===== config.mk =====
export PLATFORM = asap7
export DESIGN_NAME = pu_load_sched
export DESIGN_NICKNAME = d
export VERILOG_FILES = /design/src/rtl/pu_load_sched.sv
export SDC_FILE = /design/constraint.sdc
export NUM_CORES = 1
export LEC_CHECK = 0
export ABC_AREA = 1
export BUFFER_PORTS_ARGS = -buffer_cell BUFx2_ASAP7_75t_R
export CORE_UTILIZATION = 50
export CORNER = BC
export DETAILED_ROUTE_END_ITERATION = 6
export MAX_ROUTING_LAYER = M5
export PLACE_DENSITY = 0.89
export RECOVER_POWER = 25
export SLEW_MARGIN = 20
export SYNTH_ARGS = -nofsm -noshare
export SYNTH_HDL_FRONTEND = slang
export SYNTH_SLANG_ARGS = --single-unit

===== constraint.sdc =====
# times in ps, capacitances in fF
create_clock -name clk -period 197 [get_ports clk]
set_input_delay 29.55 -clock clk [delete_from_list [all_inputs] [get_ports clk]]
set_output_delay 29.55 -clock clk [all_outputs]
set_load 1 [all_outputs]

===== src/rtl/pu_load_sched.sv =====
// Load scheduler for one img2col PU: streams pixel pairs into the PU register file,
// fires the PU once per round and waits for its completion flag.
module pu_load_sched #(
    parameter int DATA_W  = 16,
    parameter int K       = 5,
    parameter int ADRS_W  = 5,
    parameter int ROUND_W = 6
) (
    input  logic               clk,
    input  logic               nrst,
    input  logic               cfg_start,
    input  logic [ROUND_W-1:0] cfg_rounds,
    input  logic               s_valid,
    output logic               s_ready,
    input  logic [DATA_W-1:0]  s_data1,
    input  logic [DATA_W-1:0]  s_data2,
    output logic               pu_wr,
    output logic [ADRS_W-1:0]  pu_adrs1,
    output logic [ADRS_W-1:0]  pu_adrs2,
    output logic [DATA_W-1:0]  pu_new1,
    output logic [DATA_W-1:0]  pu_new2,
    output logic               pu_start,
    output logic [ROUND_W-1:0] pu_round,
    input  logic               pu_done,
    output logic               busy,
    output logic               done,
    output logic [2:0]         dbg_state
);
    // Stream handshake: a beat transfers on a rising clk edge where s_valid && s_ready;
    // s_valid may rise or fall freely, s_ready depends only on registered state.

    localparam int WIN    = K * K;
    localparam int BEATS0 = (WIN + 1) / 2;
    localparam int BEATSN = (K + 1) / 2;
    localparam int BASEN  = WIN - K;
    localparam int BEAT_W = $clog2(BEATS0 + 1);

    localparam logic [2:0] S_IDLE = 3'd0;
    localparam logic [2:0] S_LOAD = 3'd1;
    localparam logic [2:0] S_FIRE = 3'd2;
    localparam logic [2:0] S_WAIT = 3'd3;
    localparam logic [2:0] S_DONE = 3'd4;

    logic [2:0]         state_q, state_d;
    logic [ROUND_W-1:0] rounds_q, rounds_d;
    logic [ROUND_W-1:0] round_q, round_d;
    logic [BEAT_W-1:0]  beat_q, beat_d;
    logic               last_q, last_d;
    logic               wr_q, wr_d;
    logic [ADRS_W-1:0]  adrs1_q, adrs1_d, adrs2_q, adrs2_d;
    logic [DATA_W-1:0]  new1_q, new1_d, new2_q, new2_d;

    logic               first_round;
    logic [BEAT_W-1:0]  beats_in_round;
    logic               odd_words;
    logic               last_beat;
    logic [ADRS_W-1:0]  base_adrs;
    logic [ADRS_W-1:0]  beat_adrs;

    always_comb begin
        first_round    = (round_q == '0);
        beats_in_round = first_round ? BEAT_W'(BEATS0) : BEAT_W'(BEATSN);
        odd_words      = first_round ? (WIN % 2 == 1) : (K % 2 == 1);
        last_beat      = (beat_q == beats_in_round - BEAT_W'(1));
        base_adrs      = first_round ? '0 : ADRS_W'(BASEN);
        beat_adrs      = base_adrs + (ADRS_W'(beat_q) << 1);
    end

    always_comb begin
        state_d  = state_q;
        rounds_d = rounds_q;
        round_d  = round_q;
        beat_d   = beat_q;
        last_d   = last_q;
        wr_d     = 1'b0;
        adrs1_d  = adrs1_q;
        adrs2_d  = adrs2_q;
        new1_d   = new1_q;
        new2_d   = new2_q;
        case (state_q)
            S_IDLE: begin
                if (cfg_start) begin
                    rounds_d = (cfg_rounds == '0) ? ROUND_W'(1) : cfg_rounds;
                    round_d  = '0;
                    beat_d   = '0;
                    last_d   = 1'b0;
                    state_d  = S_LOAD;
                end
            end
            S_LOAD: begin
                // last_q marks the cycle carrying the final write; FIRE follows it.
                if (last_q) begin
                    state_d = S_FIRE;
                end else if (s_valid) begin
                    wr_d    = 1'b1;
                    adrs1_d = beat_adrs;
                    new1_d  = s_data1;
                    // An odd final beat repeats port 1 on port 2 so no stray word is written.
                    adrs2_d = (last_beat && odd_words) ? beat_adrs : beat_adrs + ADRS_W'(1);
                    new2_d  = (last_beat && odd_words) ? s_data1 : s_data2;
                    beat_d  = beat_q + BEAT_W'(1);
                    last_d  = last_beat;
                end
            end
            S_FIRE: state_d = S_WAIT;
            S_WAIT: begin
                if (pu_done) begin
                    if (round_q == rounds_q - ROUND_W'(1)) begin
                        state_d = S_DONE;
                    end else begin
                        round_d = round_q + ROUND_W'(1);
                        beat_d  = '0;
                        last_d  = 1'b0;
                        state_d = S_LOAD;
                    end
                end
            end
            S_DONE:  state_d = S_IDLE;
            default: state_d = S_IDLE;
        endcase
    end

    always_ff @(posedge clk or negedge nrst) begin
        if (!nrst) begin
            state_q  <= S_IDLE;
            rounds_q <= '0;
            round_q  <= '0;
            beat_q   <= '0;
            last_q   <= 1'b0;
            wr_q     <= 1'b0;
            adrs1_q  <= '0;
            adrs2_q  <= '0;
            new1_q   <= '0;
            new2_q   <= '0;
        end else begin
            state_q  <= state_d;
            rounds_q <= rounds_d;
            round_q  <= round_d;
            beat_q   <= beat_d;
            last_q   <= last_d;
            wr_q     <= wr_d;
            adrs1_q  <= adrs1_d;
            adrs2_q  <= adrs2_d;
            new1_q   <= new1_d;
            new2_q   <= new2_d;
        end
    end

    always_comb begin
        s_ready   = (state_q == S_LOAD) && !last_q;
        pu_wr     = wr_q;
        pu_adrs1  = adrs1_q;
        pu_adrs2  = adrs2_q;
        pu_new1   = new1_q;
        pu_new2   = new2_q;
        pu_start  = (state_q == S_FIRE);
        pu_round  = round_q;
        busy      = (state_q == S_LOAD) || (state_q == S_FIRE) || (state_q == S_WAIT);
        done      = (state_q == S_DONE);
        dbg_state = state_q;
    end

endmodule


Word level (Yosys, flattened, before mapping)
Cells that the tools add are included.
{"block": "op_classes", "eq_ne": 12, "shifts": 0, "magnitude_cmp": 0, "multipliers": 0, "n_bitwise": 1, "div_mod_pow": 0, "n_addsub": 6, "n_reduce_logical": 15, "muxes": 29}
{"cell": "two-way mux 4 bit", "n": 6}
{"cell": "two-way mux 6 bit", "n": 4}
{"cell": "two-way mux 16 bit", "n": 1}
{"cell": "zero test 6 bit", "n": 2}
{"cell": "two-way mux 3 bit", "n": 4}
{"cell": "!= test 2 bit (second input constant)", "n": 6}
{"cell": "one-hot mux 3 bit (4 select lines)", "n": 1}
{"cell": "one-hot mux 4 bit (3 select lines)", "n": 1}
{"cell": "one-hot mux 6 bit (2 select lines)", "n": 1}
{"cell": "two-way mux 5 bit", "n": 2}
{"cell": "two-way mux 1 bit", "n": 8}
{"cell": "AND reduction 4 bit", "n": 2}
{"cell": "adder 6 x 1 -> 6 bit (second input constant)", "n": 1}
{"cell": "equality test 3 x 2 -> 1 bit (second input constant)", "n": 2}
{"cell": "equality test 6 bit", "n": 1}
{"cell": "AND reduction 3 bit", "n": 2}
{"cell": "AND reduction 6 bit", "n": 1}
{"cell": "subtractor 6 x 1 -> 6 bit (second input constant)", "n": 1}
{"cell": "adder 5 x 1 -> 5 bit (second input constant)", "n": 1}
{"cell": "adder 5 bit", "n": 1}
{"cell": "adder 4 x 1 -> 4 bit (second input constant)", "n": 1}
{"cell": "equality test 4 bit", "n": 1}
{"cell": "subtractor 4 x 1 -> 4 bit (second input constant)", "n": 1}
{"cell": "equality test 3 x 1 -> 1 bit (second input constant)", "n": 1}
{"cell": "other kinds (10)", "n": 11}
{"block": "totals", "ram_bits": 0, "out_inout_bits": 56, "input_bits": 43, "n_memories": 0, "rom_bits": 0, "word_cells": 73, "register_bits": 63, "latchBits": 0}

Depth between registers and ports, before layout
Gate-level depths: netlist of the first run.
{"block": "depth", "ltp_word": 7, "depth_mapped": 12, "depth_no_buf": 11}

Least setup slack after synthesis of the first run
No wires, ideal clock.
{"block": "synth_path", "path_type": "register to register", "startpoint": "register round_q[0], in the netlist pu_round[0]", "endpoint": "register new2_q[15], in the netlist pu_new2[15]", "stages_incl_launch_ff": 8, "required_ps": 181.3, "setup_ps": 15.7, "n_path_buf": 1, "synth_period_minus_slack_ps": 212.2, "path_slack_ps": -15.2, "t_arrival_ps": 196.4, "path_cell_list": "DFFASRHQNx1 -> AND2x4 -> AND4x2 -> XOR2x2 -> NOR2x2 -> BUFx12f -> AND2x4 -> OAI22x1"}
{"block": "synth_via", "elab_chain_len": 5}
{"item": "start, declared", "line": "46", "source": "logic [ROUND_W-1:0] round_q, round_d;"}
{"item": "start signal, assigned", "line": "138", "source": "round_q <= round_d;"}
{"item": "zero test 6 bit", "line": "61", "source": "first_round = (round_q == '0);"}
{"item": "two-way mux 4 bit", "line": "62", "source": "beats_in_round = first_round ? BEAT_W'(BEATS0) : BEAT_W'(BEATSN);"}
{"item": "subtractor 4 x 1 -> 4 bit", "line": "64", "source": "last_beat = (beat_q == beats_in_round - BEAT_W'(1));"}
{"item": "equality test 4 bit", "line": "64"}
{"item": "two-way mux 16 bit", "line": "100", "source": "new2_d = (last_beat && odd_words) ? s_data1 : s_data2;"}
{"item": "end signal, assigned", "line": "145", "source": "new2_q <= new2_d;"}
{"item": "end, declared", "line": "51", "source": "logic [DATA_W-1:0] new1_q, new1_d, new2_q, new2_d;"}
No other way between the ends.
A chain may end at the register's enable or synchronous reset.

Final worst setup path of the first run
{"block": "layout_path", "startpoint": "register rounds_q[1]", "endpoint": "register last_q"}
{"block": "layout_via", "elab_chain_len": 4}
{"item": "start, declared", "line": "45", "source": "logic [ROUND_W-1:0] rounds_q, rounds_d;"}
{"item": "start signal, assigned", "line": "137", "source": "rounds_q <= rounds_d;"}
{"item": "subtractor 6 x 1 -> 6 bit", "line": "108", "source": "if (round_q == rounds_q - ROUND_W'(1)) begin"}
{"item": "equality test 6 bit", "line": "108"}
{"item": "!= test 2 bit (no source line)"}
{"item": "AND reduction 4 bit (no source line)"}
{"item": "end signal, assigned", "line": "140", "source": "last_q <= last_d;"}
{"item": "end, declared", "line": "48", "source": "logic last_q, last_d;"}
No other way between the ends.

==> results of run 1 <==
[final timing paths]
check                             from            to  cells after the start
setup / recovery           rounds_q[1]        last_q                     11
hold / removal                 pu_done  dbg_state[1]                      3
setup reg to reg           rounds_q[1]        last_q                     11
hold reg to reg             pu_new2[1]    pu_new2[1]                      1
max in group asynchronous         nrst     beat_q[1]                      3
min in group asynchronous         nrst   pu_new1[13]                      3
[final cells by class]
cell class | instances | area (um^2)
Timing Repair Buffer | 183 | 15.1
Clock inverter | 3 | 0.248
Tap cell | 76 | 2.22
Tie cell | 59 | 2.58
Fill cell | 455 | 32.7
Sequential cell | 58 | 22.0
Inverter | 86 | 3.89
Multi-Input combinational cell | 251 | 26.4
Clock buffer | 13 | 1.31
[per-layer routing]
layer	share of wire, %	track usage, %	vias up
M7	0	-	-
M4	12	2.53	61
M3	53	22.0	306
M1	-	-	1701
M5	4.8	3.57	0
M2	30	20.3	2302
M6	0	-	0
[stage by stage]
step	hold slack, ps	instance area, um^2	instances	TNS (ps)
global route	0.493	73.7	729	-486
detailed placement	34.8	68.6	674	-157
floorplan	12.6	56.9	478	-231
global placement	33.8	68.6	674	-77.5
finish	3.32	73.7	729	-327
CTS	2.23	73.2	725	-268
[power by group]
group | switching (W) | internal, W | leakage [nW]
clock | 0.000171 | 0.000155 | 1.15
combinational | 0.00110 | 0.00105 | 31.8
sequential | 0.000135 | 0.000707 | 6.56
[sequential cells by signal, indices dropped and copies added, names as in the netlist]
signal     flops
pu_new2       16
dbg_state      3
pu_wr          1
beat_q         4
pu_adrs2       4
pu_new1       16
pu_adrs1       1
pu_round       6
rounds_q       6
last_q         1
[critical path: stages (launching register included)]
cell         delay (ps)
DFFASRHQNx1          46
BUFx6f               19
BUFx3                14
XNOR2x2              24
NOR2x1                8
NOR2x1                9
AOI21x1              14
NAND2x2               9
NOR2x2               14
AOI21x1              17
BUFx3                19
OAI21x1               8
[cell families after synthesis]
group                  Yosys count
AND/OR/NAND/NOR                138
AO/OA/AOI/OAI                  103
XOR/XNOR                         9
buffers and inverters          111
other                            2
flip-flops                      58
[synth_stat cells (all sizes together)]
| master | number |
|---|---|
| AO21 | 44 |
| NOR2 | 56 |
| TIELO | 1 |
| AND3 | 23 |
| OR5 | 1 |
| NAND2 | 26 |
| XNOR2 | 1 |
| TIEHI | 1 |
| NOR3 | 5 |
| BUF | 25 |
| AOI21 | 12 |
| OAI21 | 28 |
| AND4 | 1 |
| AND2 | 20 |
| OA21 | 9 |
| DFFASRHQN | 58 |
| INV | 86 |
| OAI22 | 10 |
| XOR2 | 8 |
| NAND3 | 6 |
[timing repair]
action | in CTS | in global routing
resized for setup | 10 | 2
cloned | 3 | 0
setup buffers | 2 | 4
hold buffers | 30 | 0
endpoints found under the setup margin | 29 | 30
hold endpoints to repair | 40 | 0
pin swaps | 9 | 6
==> impl_results.md, run 1 <==
- Post-route setup slack: -21.0 ps
- Synthesized-area fraction occupied by adder cells: 0%
- Required time of the critical path: 228 ps
- Root Driver: BUFx2
- Yosys top cell by area: DFFASRHQNx1
- Routed wl M3: 646 um
- Post-synthesis compound-gate area fraction: 20.1%
- Max-cap viol count: 0
- Top post-synthesis cells by area: DFFASRHQNx1, NOR2x1, AO21x1
- Global-route wire length before repair: 1980 um
- Sequential-to-total area share from yosys stat: 40.5%
- Pin count of the biggest net entering global routing: 25
- Routed WL per cell: 1.68 um
- F_max: 4590 MHz
- Grt total ovfl: 0
- Distinct cell type count after synthesis: 29
- Status: complete, but fails checks
- Number of global-route vias before repair: 4,341
- Failing checks: negative setup slack
- Final min period: 218 ps
- Clk Latency, worst-skew pair: 46 ps
- RSZ-0062 raised after global routing: yes
- H-tree level count: 3
- Post-Synthesis Cell Area: 54.3 um^2
- Worst setup path class: reg -> reg
- First-pass iteration count of the detailed router: 4
- Commonest non-fill, non-tap cells in the layout: BUFx2, INVx1, DFFASRHQNx1, TIEHIx1, NOR2x1
- Max VDD drop: 17,400 uV
- GR Util All Layers: 13.0%
- Synth warn: 1
- Slew headroom: 73.6%
- Vias: 4,370
- M4 wire length: 150 um
- Wl on M2: 372 um
- Final period util: 111%
- Die height: 12.4 um
- I/O pins: 99
- Drt total wl: 1230 um
- FP Rows: 38
- Endpoint type of the worst setup path: register
- Pre-CTS setup slack: -13.4 ps
- Final RePlAce weighted congestion: 0.640
- Most common cell after layout, fill and taps aside: BUFx2
- Clock Sinks: 58
- Vias/cell: 5.99
- Nets: 691
- Ant diodes: 0
- End-of-flow core utilization: 69.2%
- Final Hold Vio Count: 0
- Clk_skew: 3.95 ps
- Antenna-violating nets left: 0
- Max-slew violation count: 0
- Initial Util: 51.1%
- Cell Pwr Density: 45,100 nW/um^2
- HP Class: in -> reg
- PnR Total Power: 0.00332 W
- Worst-Margin Slew: 84.5 ps
- Avg Synthesized Cell Area: 0.129 um^2
- Yosys top cell area share: 40.5%
- R2r setup slk: -21 ps
- Startpoint types: register
- Crit path DAT: 249 ps
- # setup viols final: 29
- Simple-gate share of the synthesized area: 25.1%
- DRC errors left: 0
- CTS tree: built
- Synthesized flop and latch total: 58
- Clock Path Buffers: 2
- Largest family of logic cells by synthesized area: simple AND/OR/NAND/NOR gates
- Total CTS buffers: 9
- Area delta synth->final: 35.6%
- Critical Path Fanout Max: 8
- Share of layout cells above drive strength 1: 39.4%
- Leakage power: 39.5 nW
- Synth Instances: 421
- Die W: 12.4 um
- Xor/xnor share of the synthesized area: 2.66%
- DP HPWL: 903 um
- I/O Buffers: 97
- DR iter-0 viols: 62
- Core area: 106 um^2
- CTS clk-pin slew, worst paths: 24 ps
- Die area: 154 um^2
No activity file was read; power rests on OpenSTA's default activity.
==> inputs of run 2 (changes only) <==
Settings changed: PLACE_DENSITY 0.89 to not set, PLACE_DENSITY_LB_ADDON set to 0.25.
==> impl_results.md, run 2 (synthesis gave the netlist of run 1 again) <==
- Status: complete, but fails checks
- Failing checks: negative setup slack
- Max-cap viol count: 0 (unchanged)
- Nets: 696 (+0.72%)
- Gate power share: 65.7% (+0.9 points)
- Clk_skew: 3.25 ps (-0.698 ps)
- Post-route setup slack: -15.2 ps (+5.85 ps)
- HP Class: in -> reg
- RSZ-0062 raised after global routing: yes
- Max VDD drop: 15,800 uV (-9.3%)
- Worst-Margin Slew: 204 ps (+120 ps)
- Root Driver: BUFx2
- CTS tree: built
- Final min period: 212 ps (-5.85 ps)
- First-pass iteration count of the detailed router: 4 (unchanged)
- Ant diodes: 0 (unchanged)
- Die height: 12.4 um (unchanged)
- Initial Util: 51.1% (unchanged)
- H-tree level count: 3 (unchanged)
- Crit path DAT: 243 ps (-5 ps)
- Worst Hold Slack: 3.78 ps (+0.453 ps)
- Drt total wl: 1170 um (-4.9%)
- Worst setup path class: reg -> reg
- Antenna-violating nets left: 0 (unchanged)
- Endpoint type of the worst setup path: register
- # setup viols final: 30 (+3.4%)
- I/O Buffers: 97 (unchanged)
- Critical Path Fanout Max: 8 (unchanged)
- Area delta synth->final: 36.5%
- Cell Pwr Density: 44,300 nW/um^2 (-1.7%)
- Startpoint types: register
- Sw frac: 42.4% (about the same)
- F_max: 4710 MHz (+2.8%)
- Routed WL per cell: 1.59 um (-5.4%)
- GR Util All Layers: 12.6% (-0.38 points)
- DRC errors left: 0 (unchanged)
- Flop pwr share: 25.6% (+0.2 points)
- Leakage power: 40.2 nW (+1.5%)
- Clock network fraction of design power: 8.7% (-1.1 points)
- Final Hold Vio Count: 0 (unchanged)
- Clock Path Buffers: 2 (unchanged)
- Commonest non-fill, non-tap cells in the layout: BUFx2, INVx1, DFFASRHQNx1, TIEHIx1, NOR2x1
- FP Rows: 38 (unchanged)
- Share of layout cells above drive strength 1: 40.3% (+0.98 points)
- Required time of the critical path: 228 ps (about the same)
- Final RePlAce weighted congestion: 0.596 (-7.0%)
- Clock Sinks: 58 (unchanged)
- Die W: 12.4 um (unchanged)
- Final period util: 108% (-3.0 points)
- Clk Latency, worst-skew pair: 45 ps (about the same)
- Vias/cell: 5.83 (-2.8%)
- Most common cell after layout, fill and taps aside: BUFx2
- Number of global-route vias before repair: 4,215 (-2.9%)
- CTS clk-pin slew, worst paths: 22 ps (about the same)
- Slew headroom: 36.1% (-37 points)
- Global-route wire length before repair: 1910 um (-3.8%)
- DR iter-0 viols: 107 (+73%)
- Core area: 106 um^2 (unchanged)
- Pin count of the biggest net entering global routing: 58 (+130%)
- NetSw: 0.00139 W (-1.1%)
- Vias: 4,270 (-2.3%)
- Grt total ovfl: 0 (unchanged)
- DP HPWL: 885 um (-2.0%)
- Die area: 154 um^2 (unchanged)
- I/O pins: 99 (unchanged)
- Max-slew violation count: 0 (unchanged)
- PnR Total Power: 0.00328 W (-1.1%)
- Internal power: 0.00189 W (-1.2%)
- Total CTS buffers: 9 (unchanged)
-- run 2: worst max-delay path: stages, from the launching register on --
cell	delay, ps
DFFASRHQNx1	53
AND2x2	19
AND4x2	29
XOR2x2	31
NOR2x2	19
NOR2x2	21
NOR2x1	12
OAI21x1	10
-- run 2: timing repair --
item	4_1_cts	5_1_grt
cloned	2	0
hold endpoints to repair	29	1
hold buffers	31	1
setup endpoints to repair	29	31
setup buffers	8	1
resized for setup	15	6
pin swaps	29	8
-- run 2: power groups by stage --
stage               logic (W)  clock network (W)  registers (W)
floorplan             0.00150                  0       0.000845
global placement      0.00200                  0       0.000854
detailed placement    0.00203                  0       0.000857
CTS                   0.00214           0.000289       0.000841
global route          0.00225           0.000305       0.000854
finish                0.00216           0.000286       0.000842
-- run 2: final timing paths --
kind	start	to	slack [ps]	cells after the start
worst max register to register	pu_round[5]	pu_new2[14]	-15	7
worst min register to register	pu_new2[1]	pu_new2[1]	39	1
worst min-delay path	cfg_rounds[0]	rounds_q[0]	4	4
worst max-delay path	pu_round[5]	pu_new2[14]	-15	7
min in group asynchronous	nrst	pu_new2[8]	8	4
max in group asynchronous	nrst	pu_new1[4]	98	4
-- run 2: routing by layer --
layer  global-route usage (%)  vias to the layer above  routed length [um]
M1                          -                     1710                   -
M2                       20.9                     2278                 423
M3                       19.6                      215                 572
M4                       3.03                       67                 110
M5                       3.73                        0                  62
M6                          -                        0                   0
M7                          -                        -                   0
-- run 2: stage by stage --
stage,TNS [ps],instance area (um^2),util (%),std cells,worst slack [ps]
2_1_floorplan,-231,56.9,-,478,-14.6
3_3_place_gp,-163,68.8,64.7,675,-10.7
3_5_place_dp,-250,68.8,64.7,675,-14.8
4_1_cts,-318,73.8,69.4,731,-14.3
5_1_grt,-519,74.1,69.7,733,-23.0
6_report,-335,74.1,69.7,733,-15.2
-- run 2: area by class of cell --
| type | instances | area [um^2] |
|---|---|---|
| clock inverters | 2 | 0.146 |
| flip-flops and latches | 58 | 22.0 |
| fillers | 609 | 32.3 |
| clock buffers | 13 | 1.15 |
| inverters | 86 | 3.92 |
| well taps | 76 | 2.22 |
| tie cells | 59 | 2.58 |
| multi-input cells | 251 | 26.6 |
| repair buffers | 188 | 15.5 |
==> inputs of run 3 (changes only) <==
Settings changed: CELL_PAD_IN_SITES_DETAIL_PLACEMENT set to 1, CELL_PAD_IN_SITES_GLOBAL_PLACEMENT set to 2, CORE_UTILIZATION 50 to 32, CTS_CLUSTER_SIZE set to 28, PLACE_DENSITY set to 0.81, PLACE_DENSITY_LB_ADDON 0.25 to not set.
==> impl_results.md, run 3 (synthesis gave the netlist of run 1 again) <==
- I/O Buffers: 97 (unchanged)
- Leakage power: 41.0 nW (+2.1%)
- Critical Path Fanout Max: 7 (-1)
- Max-cap viol count: 0 (unchanged)
- Post-route setup slack: -15.5 ps (-0.308 ps)
- H-tree level count: 3 (unchanged)
- Area delta synth->final: 38.9%
- Die W: 15.0 um (+21%)
- Die height: 15.0 um (+21%)
- Vias/cell: 5.72 (-1.8%)
- Required time of the critical path: 229 ps (about the same)
- DR iter-0 viols: 132 (+23%)
- Final RePlAce weighted congestion: 0.634 (+6.5%)
- Most common cell after layout, fill and taps aside: BUFx2
- Post-Layout Inst Area: 75.4 um^2 (+1.8%)
- Max VDD drop: 8710 uV (-45%)
- Clock Path Buffers: 2 (unchanged)
- Cell Pwr Density: 46,000 nW/um^2 (+3.8%)
- R2r setup slk: -15 ps (about the same)
- Multi-input gate area in the final layout: 26.8 um^2 (+0.82%)
- Routed WL per cell: 1.70 um (+6.4%)
- Root Driver: BUFx4
- Clk_skew: 3.35 ps (+0.106 ps)
- CTS tree: built
- DP HPWL: 968 um (+9.4%)
- DP Area: 69.6 um^2 (+1.1%)
- Failing checks: negative setup slack
- Global-route wire length before repair: 2110 um (+11%)
- CTS clk-pin slew, worst paths: 17 ps (-6 ps)
- Share of layout cells above drive strength 1: 40.5% (+0.15 points)
- Final period util: 108% (+0.16 points)
- Total CTS buffers: 9 (unchanged)
- FF-to-FF End: pu_round[0]
- Vias: 4,296 (+0.61%)
- FF/Latch Area: 22.0 um^2 (unchanged)
- Reg2reg start: rounds_q[0]
- Ant diodes: 0 (unchanged)
- Antenna-violating nets left: 0 (unchanged)
- Commonest non-fill, non-tap cells in the layout: BUFx2, INVx1, DFFASRHQNx1, TIEHIx1, NOR2x1
- # setup viols final: 24 (-20%)
- GR Util All Layers: 9.33% (-3.3 points)
- Core area: 164 um^2 (+55%)
- Die area: 226 um^2 (+46%)
- RSZ-0062 raised after global routing: yes
- Status: complete, but fails checks
- Hold path cells: 3 (-1)
- F_max: 4710 MHz (-0.15%)
- Initial Util: 33.0% (-18 points)
- Worst Hold Slack: 3.05 ps (-0.728 ps)
- DRC errors left: 0 (unchanged)
- Drt total wl: 1270 um (+9.0%)
- Worst-Margin Slew: 208 ps (+3.59 ps)
- Worst setup path class: reg -> reg
- FP Rows: 47 (+24%)
- Worst Hold Path EP: dbg_state[1]
- Max-slew violation count: 0 (unchanged)
- Pin count of the biggest net entering global routing: 59 (+1.7%)
- Crit path DAT: 244 ps (about the same)
- I/O pins: 99 (unchanged)
- Number of global-route vias before repair: 4,409 (+4.6%)
- Grt total ovfl: 0 (unchanged)
- Slew headroom: 35.0% (-1.1 points)
- First-pass iteration count of the detailed router: 3 (-1)
- Clk Latency, worst-skew pair: 46 ps (+2 ps)
- Final min period: 212 ps (+0.309 ps)
- Final Hold Vio Count: 0 (unchanged)
- FILL cells: 1,151 (+89%)
- HP Class: in -> reg
- Clock Sinks: 58 (unchanged)
- Nets: 695 (-0.14%)
- Hold Crit Start: pu_done
- Endpoint type of the worst setup path: register
- Worst r2r path cells: 11 (+4)
- Startpoint types: register
run 3: layer usage:
layer  GRT usage (%)  routed length, um  vias up
M7                 -                  0        -
M6                 -                  0        0
M5              2.99                 60        0
M4              1.55                 84       61
M3              14.8                633      182
M2              15.6                494     2344
M1                 -                  -     1709
run 3: worst max-delay path, stage by stage, from the launching register on:
cell and delay, ps:
DFFASRHQNx1 44, BUFx6f 19, NAND2x2 12, NOR2x1 16, AOI21x1 18, NAND2x1 13
INVx1 10, NOR2x1 9, NAND2x1 15, AND3x1 25, NAND2x1 9, NAND2x1 8
run 3: report_power, final:
| group | total, W | leakage [nW] | internal [W] | switching [W] |
|---|---|---|---|---|
| combinational | 0.00221 | 32.7 | 0.00109 | 0.00111 |
| sequential | 0.000843 | 6.56 | 0.000711 | 0.000132 |
| clock | 0.000420 | 1.70 | 0.000246 | 0.000174 |
run 3: what timing repair did:
item | 4_1_cts | 5_1_grt
resized for setup | 12 | 13
setup endpoints to repair | 26 | 30
setup buffers | 4 | 5
hold endpoints to repair | 31 | 0
gates cloned | 3 | 0
hold buffers | 29 | 0
pin swaps | 12 | 15
run 3: final cells by class:
type	instances	area share [%]
Sequential cell	58	29.2
Multi-Input combinational cell	251	35.6
Tie cell	59	3.42
Clock inverter	2	0.232
Inverter	86	5.16
Clock buffer	14	2.47
Tap cell	94	3.63
Timing Repair Buffer	187	20.4
run 3: worst max-delay path by stage:
stage,start,end,depth (start not counted)
after global routing,rounds_q[1],pu_round[0],11
final,rounds_q[0],pu_round[0],11
after detailed placement,pu_round[5],pu_round[0],10
after global placement,pu_round[5],pu_round[0],10
after floorplan,pu_round[0],pu_new2[15],7
after CTS,rounds_q[1],pu_round[0],11
run 3: through the flow:
stage               TNS [ps]  total power [W]  cells  worst slack (ps)  util [%]
floorplan               -231          0.00235    478             -14.6         -
global placement        -116          0.00291    697             -10.5      42.3
detailed placement      -158          0.00294    697             -13.8      42.3
CTS                     -227          0.00343    748             -15.9      45.4
global route            -424          0.00361    751             -25.4      45.9
finish                  -235          0.00347    751             -15.5      45.9
